--- src/rtl/ram_rd_sequencer.sv ---
`default_nettype none
// ============================================================================
// Module   : ram_rd_sequencer
// Purpose  : Burst read sequencer for a small synchronous RAM. It issues reads,
//            tags the returning data and streams it out through a 4-entry
//            credit-controlled buffer with valid/ready and a last-word flag.
// Revision : 1.0 - initial release
// ============================================================================
module ram_rd_sequencer #(
    parameter int DATA_W = 16,
    parameter int ADDR_W = 3,
    parameter int RD_LAT = 1
) (
    input  logic              clk,
    input  logic              rst,
    input  logic              start,
    input  logic [ADDR_W-1:0] base_addr,
    input  logic [ADDR_W:0]   len,
    output logic              busy,
    output logic              done,
    output logic              rd_en,
    output logic [ADDR_W-1:0] rd_addr,
    input  logic [DATA_W-1:0] ram_dout,
    output logic [DATA_W-1:0] m_data,
    output logic              m_valid,
    input  logic              m_ready,
    output logic              m_last
);

    localparam int BUF_DEPTH = 4;

    typedef enum logic [1:0] {
        S_IDLE  = 2'd0,
        S_ISSUE = 2'd1,
        S_DRAIN = 2'd2
    } state_t;

    state_t state;
    state_t state_nx;

    // Read issue bookkeeping
    logic [ADDR_W-1:0] next_addr;
    logic [ADDR_W:0]   rem;
    logic              rd_last;
    logic              accept;
    logic              issue;
    logic              done_nx;

    // Return-data tags, one stage per cycle of RAM latency
    logic [RD_LAT-1:0] vld_pipe;
    logic [RD_LAT-1:0] last_pipe;

    // Output buffer
    logic [DATA_W-1:0]    buf_data [BUF_DEPTH];
    logic [BUF_DEPTH-1:0] buf_last;
    logic [1:0]           wr_ptr;
    logic [1:0]           rd_ptr;
    logic [2:0]           count;
    logic                 push;
    logic                 pop;

    // Credit accounting
    logic [3:0] pending;
    logic       credit_ok;

    assign push    = vld_pipe[RD_LAT-1];
    assign pop     = m_valid & m_ready;
    assign m_valid = (count != 3'd0);
    assign m_data  = buf_data[rd_ptr];
    assign m_last  = buf_last[rd_ptr] & m_valid;
    assign busy    = (state != S_IDLE);

    // Words already committed (read in flight or buffered) after this cycle's pop;
    // counting the pop keeps full throughput when the consumer is always ready.
    always_comb begin
        pending = {3'b000, rd_en} + {1'b0, count} - {3'b000, pop};
        for (int i = 0; i < RD_LAT; i++) begin
            pending = pending + {3'b000, vld_pipe[i]};
        end
        credit_ok = (pending < 4'd4);
    end

    // FSM state register
    always_ff @(posedge clk or posedge rst) begin
        if (rst) begin
            state <= S_IDLE;
        end else begin
            state <= state_nx;
        end
    end

    // FSM next state and issue decisions; the first read issues on the accepting edge
    always_comb begin
        state_nx = state;
        accept   = 1'b0;
        issue    = 1'b0;
        done_nx  = 1'b0;
        case (state)
            S_IDLE: begin
                if (start && (len != '0)) begin
                    accept   = 1'b1;
                    issue    = 1'b1;
                    state_nx = (len == (ADDR_W+1)'(1)) ? S_DRAIN : S_ISSUE;
                end
            end
            S_ISSUE: begin
                if (credit_ok) begin
                    issue = 1'b1;
                    if (rem == (ADDR_W+1)'(1)) begin
                        state_nx = S_DRAIN;
                    end
                end
            end
            S_DRAIN: begin
                if (pop && m_last) begin
                    state_nx = S_IDLE;
                    done_nx  = 1'b1;
                end
            end
            default: state_nx = S_IDLE;
        endcase
    end

    // Registered read port, address walk and remaining-word count
    always_ff @(posedge clk or posedge rst) begin
        if (rst) begin
            rd_en     <= 1'b0;
            rd_addr   <= '0;
            rd_last   <= 1'b0;
            next_addr <= '0;
            rem       <= '0;
            done      <= 1'b0;
        end else begin
            rd_en <= issue;
            done  <= done_nx;
            if (issue) begin
                if (accept) begin
                    rd_addr   <= base_addr;
                    next_addr <= base_addr + ADDR_W'(1);
                    rem       <= len - (ADDR_W+1)'(1);
                    rd_last   <= (len == (ADDR_W+1)'(1));
                end else begin
                    rd_addr   <= next_addr;
                    next_addr <= next_addr + ADDR_W'(1);
                    rem       <= rem - (ADDR_W+1)'(1);
                    rd_last   <= (rem == (ADDR_W+1)'(1));
                end
            end else begin
                rd_last <= 1'b0;
            end
        end
    end

    // Tag pipeline aligned with the RAM read latency
    always_ff @(posedge clk or posedge rst) begin
        if (rst) begin
            vld_pipe  <= '0;
            last_pipe <= '0;
        end else begin
            vld_pipe[0]  <= rd_en;
            last_pipe[0] <= rd_en & rd_last;
            for (int i = 1; i < RD_LAT; i++) begin
                vld_pipe[i]  <= vld_pipe[i-1];
                last_pipe[i] <= last_pipe[i-1];
            end
        end
    end

    // Output FIFO; credits guarantee a push never finds it full
    always_ff @(posedge clk or posedge rst) begin
        if (rst) begin
            for (int i = 0; i < BUF_DEPTH; i++) begin
                buf_data[i] <= '0;
            end
            buf_last <= '0;
            wr_ptr   <= '0;
            rd_ptr   <= '0;
            count    <= '0;
        end else begin
            if (push) begin
                buf_data[wr_ptr] <= ram_dout;
                buf_last[wr_ptr] <= last_pipe[RD_LAT-1];
                wr_ptr           <= wr_ptr + 2'd1;
            end
            if (pop) begin
                rd_ptr <= rd_ptr + 2'd1;
            end
            case ({push, pop})
                2'b10:   count <= count + 3'd1;
                2'b01:   count <= count - 3'd1;
                default: count <= count;
            endcase
        end
    end

endmodule
`default_nettype wire

--- config.mk ---
export PLATFORM = ihp-sg13g2
export DESIGN_NAME = ram_rd_sequencer
export DESIGN_NICKNAME = d
export VERILOG_FILES = /design/src/rtl/ram_rd_sequencer.sv
export SDC_FILE = /design/constraint.sdc
export NUM_CORES = 1
export LEC_CHECK = 0
export ABC_CLOCK_PERIOD_IN_PS = 2800
export BUFFER_PORTS_ARGS = -buffer_cell sg13g2_buf_4
export CAP_MARGIN = 30
export CORE_MARGIN = 25
export CORE_UTILIZATION = 58
export CTS_CLUSTER_DIAMETER = 200
export DETAILED_ROUTE_END_ITERATION = 12
export PLACE_DENSITY = 0.88
export SYNTH_ARGS = -nofsm -noshare
export SYNTH_HDL_FRONTEND = slang
export SYNTH_SLANG_ARGS = --single-unit
--- constraint.sdc ---
create_clock -name clk -period 2.8 [get_ports clk]
set_clock_uncertainty 0.05 [all_clocks]
set_input_delay 0.56 -clock clk [delete_from_list [all_inputs] [get_ports clk]]
set_output_delay 0.56 -clock clk [all_outputs]
set_load 0.05 [all_outputs]
== Word level (Yosys, flattened, before mapping) ==
Cells that the tools add are included.
Widths: inputs -> output; s select.
Cells by class
  $add $sub $neg: 11
  order comparisons: 7
  equal/unequal tests: 10
  muxes and demuxes: 29
  bitwise operators: 5
  reductions and logical operators: 10
Operators with widths (number)
  $bwmux 64: 1
  $mux 16: 3
  $bmux 16 s2: 1
  $demux 16 s2: 1
  $mux 2: 5
  $add 3x1->3 const B: 3
  $mux 1: 9
  $eq 4x1->1 const B: 2
  $ne 2x2->1 const B: 4
  $sub 4x1->4 const B: 2
  $ge 3x3->1 const B: 2
  $lt 2x3->1 const B: 2
  $mux 3: 2
  $not 2->3: 2
  $pmux 2 s3: 1
  $pmux 3 s2: 1
  $add 1x3->4: 1
  $add 2x1->2 const B: 2
  $add 4x1->4: 1
  $bwmux 4: 1
  $eq 2x1->1 const B: 2
  $eq 2x2->1 const B: 2
  $logic_and 1x1->1: 4
  $lt 4x3->1 const B: 1
  14 further kinds: 17
Word-level totals
  register bits after elaboration: 92
  bits of input ports: 27
  output and inout bits: 24
  word-level logic and storage cells: 89

== Depth between registers and ports, before layout ==
  word-level depth: 8
  mapped depth: 8
  gate-level depth less buffers: 6

== Worst setup path after synthesis ==
No wires, ideal clock.
  kind: register -> output
  start: register rd_ptr[0]
  end: output port m_data[10]
  arrival time: 1004 ps
  data required time: 2190 ps
  setup slack: 1186 ps
  cell stages (with the launch flop): 4
  path buffers: 2
  cells stage by stage: dfrbpq_1 buf_2 buf_2 mux4_1
Between the ends
  longest elaborated chain between the ends: 4
Ends and longest elaborated chain
  from (decl): line 57  | logic [1:0] rd_ptr;
  from (signal assigned): line 186  | rd_ptr <= rd_ptr + 2'd1;
  $not 2->3 (implied by the code): line 69  | assign m_data = buf_data[rd_ptr];
  $bmux 16 s2: line 69
  $mux 16 (implied by the code) (2 in a row): line 69
  to (decl): line 24  | output logic [DATA_W-1:0] m_data,
No other way between the ends. The select of a mux whose other input is x is not followed.

== Final worst setup path ==
  start: register rd_ptr[0]
  end: output port m_data[3]
The elaborated chain is that of the path after synthesis.

==> run_results.csv <==
group,metric,value,unit
placed_design,placed_area,8520,sq um
timing,period_minus_slack,2.11,ns
logic_synthesis,yosys.area.top_type,"dfrbpq_1",
routing,ant_nets,0,
logic_synthesis,synth_cell_types,33,
power,cellLeakagePower,330,nW
routing,wl_metal2,6940,microns
routing,dr.pass1.iters,4,
worst_setup_path,start_kind,"flip-flop",
timing,fin_ws,0.690,ns
placed_design,place_congestion,0.494,
clock_network,cts-root-buf,"buf_4",
routing,drc,0,
cells_and_area,final_common_cell,"dfrbpq_1",
cells_and_area,antenna_cells,0,
die,die_area,27300,sq um
global_route,grt_pass1_vias,2883,
cells_and_area,instances_no_fill,394,
timing,drv_fanout,1,
routing,vias,2623,
worst_setup_path,cp_slowest_cell,"dfrbpq_1",
worst_setup_path,crit_path_max_incr_delay,0.37,ns
worst_setup_path,crit_path_end_kind,"output port",
die,num_rows,30,
placed_design,port_buffers,50,
run_status,status,"complete, but fails checks",
run_status,violations,"max-fanout violations",
worst_setup_path,arrival,1.50,ns
clock_network,cts_sinks,92,
clock_network,cts_resized,0,
cells_and_area,fillCellCount,529,
clock_network,htree_levels,4,
logic_synthesis,synth_flop_cell,"dfrbpq_1",
cells_and_area,fin_nets,419,
logic_synthesis,ys_seq_elements,92,
power,irDropWorstVdd,6.27,mV
routing,wirelength,12200,microns
die,die_w,165,microns
global_route,grt_pass1_wl,19500,microns
clock_network,cts_tree,"built",
timing,slew_viol_final,0,
routing,route.metal3.wl,5160,microns
power,power,0.00597,W
timing,setup_viol,0,
logic_synthesis,synth_top_cell_area_share,58.6,%
die,die_h,165,microns
placed_design,placed_cells,373,
routing,wl_per_cell,31.0,microns
timing,fmax,474,MHz
clock_network,cts_hold_buf,0,
placed_design,hpwl,9440,microns
clock_network,clk_pin_slew_worst_paths,0.03,ns
cells_and_area,layout-drive-gt1-share,18.8,%
timing,tns,0,ns
die,start_util,59.1,%
logic_synthesis,syn-num-nets,333,
timing,relSlewSlack,78.9,%
worst_setup_path,crit_required,2.19,ns
routing,drt_iter0_drc,129,
global_route,grt_overflow,0,
cells_and_area,syn_to_final_growth,16.1,%
global_route,grt_max_degree,17,
cells_and_area,mostFrequentLayoutCells,"92 x dfrbpq_1, 73 x mux2_1, 51 x buf_4",
power,p_per_area,668,nW/um^2
timing,rsz0062_at_grt,"false",
routing,via_per_inst,6.66,
clock_network,cts_buffers,17,
routing,metal4_length,104,microns
logic_synthesis,netlist_instances,306,
clock_network,clock_latency,0.33,ns
global_route,grtUsageTotal,6.49,%
die,core-area,13000,sq um
global_route,antenna_found_initial,0,
timing,finalCritPeriodShare,75.4,%
die,pin_count,51,
worst_setup_path,critPathTopFamily,"buffers and inverters",
logic_synthesis,synth.area.top_cells,"dfrbpq_1 59%, mux2_1 17%, mux4_1 8.4%, xor2_1 1.3%, nor3_1 1.2%",
timing,worstMarginPinSlew,0.528,ns
logic_synthesis,synth_area_per_cell,25.1,sq um
clock_network,postCtsSetupBuffers,0,
logic_synthesis,ys_warn_count,1,
placed_design,dpl_worst_slack,0.984,ns
worst_setup_path,worst-path-max-fanout,8,
routing,highest_layer,"Metal4",
timing,hold_viol_final,0,
worst_setup_path,crit_type,"flip-flop to output port",
cells_and_area,final_area,8930,sq um
worst_setup_path,path_buf_inv,2,
clock_network,clockBufferDepth,2,
die,nWellTaps,0,
logic_synthesis,synth_area,7690,sq um
flow_run,maxCapViolCount,0,
logic_synthesis,ys_seq_area_share,58.6,%
worst_setup_path,worstPathCellList,"buf_1, mux4_1, buf_4",
hold_path,hp-class,"flip-flop to flip-flop",
where the power goes:
group / internal, W / total, W / switching, W
sequential: 0.00267 / 0.00297 / 0.000299
combinational: 0.00118 / 0.00225 / 0.00107
clock: 0.000435 / 0.000744 / 0.000309
through the flow:
stage / utilization (%) / hold slack, ns
finish: 68.7 / 0.221
global route: 68.7 / 0.229
CTS: 68.7 / 0.220
detailed placement: 65.5 / 0.206
global placement: 65.5 / 0.205
floorplan: - / 0.199
cell families after synthesis:
| family | share of synthesized area, % |
|---|---|
| AO/OA/AOI/OAI | 3.23 |
| XOR/XNOR | 2.08 |
| buffers and inverters | 2.15 |
| flip-flops | 58.6 |
| multiplexers | 25.6 |
| AND/OR/NAND/NOR | 8.33 |
state kept, by name (all words and copies together) (netlist names):
name       flops
state          2
rd_ptr         2
buf_last       4
next_addr      3
last_pipe      1
rd_en          1
rem            4
wr_ptr         2
rd_addr        3
rd_last        1
done           1
count          3
push           1
buf_data      64
synthesized netlist by cell type (2+ instances only):
| cell | n |
|---|---|
| dfrbpq_1 | 92 |
| mux2_1 | 73 |
| mux4_1 | 17 |
| inv_1 | 10 |
| nand2_1 | 10 |
| nor3_1 | 10 |
| o21ai_1 | 10 |
| nor2_1 | 9 |
| nand3_1 | 8 |
| buf_1 | 7 |
| xor2_1 | 7 |
| a21oi_1 | 6 |
| buf_2 | 4 |
| xnor2_1 | 4 |
| a21o_1 | 3 |
| and2_1 | 3 |
| nand2b_1 | 3 |
| nor2b_1 | 3 |
| nor4_1 | 3 |
| or2_1 | 3 |
| or3_1 | 3 |
| a221oi_1 | 2 |
| a22oi_1 | 2 |
| and4_1 | 2 |
| nand3b_1 | 2 |
| nor3_2 | 2 |
| or2_2 | 2 |
final timing paths:
check	startpoint	to	slack, ns	depth (start not counted)
max in group asynchronous	rst	buf_data[27]	1.46	5
hold reg to reg	rd_last	last_pipe	0.22	1
min in group asynchronous	rst	buf_data[50]	0.46	2
setup / recovery	rd_ptr[0]	m_data[3]	0.69	3
setup reg to reg	push	rd_addr[1]	1.29	5
hold / removal	rd_last	last_pipe	0.22	1
cell type report:
cell class | count | area, sq um | area share, %
clock buffer | 17 | 392 | 4.39
clock inverter | 4 | 21.8 | 0.244
inverter | 10 | 54.4 | 0.609
multi-input combinational | 192 | 3020 | 33.8
sequential | 92 | 4510 | 50.5
timing repair buffer | 79 | 936 | 10.5
worst register-to-register path: stages, from the launching register on:
cell and delay [ns]:
dfrbpq_1 0.24, nor2b_1 0.18, a21o_1 0.14, a21oi_2 0.05, a221oi_1 0.47, mux2_1 0.26
metal layers:
layer | global-route usage [%] | up-vias
Metal2 | 17.3 | 1207
Metal1 | - | 1392
Metal5 | 0 | -
Metal3 | 9.55 | 24
Metal4 | 0 | 0
(Power assumes the default switching activity.)
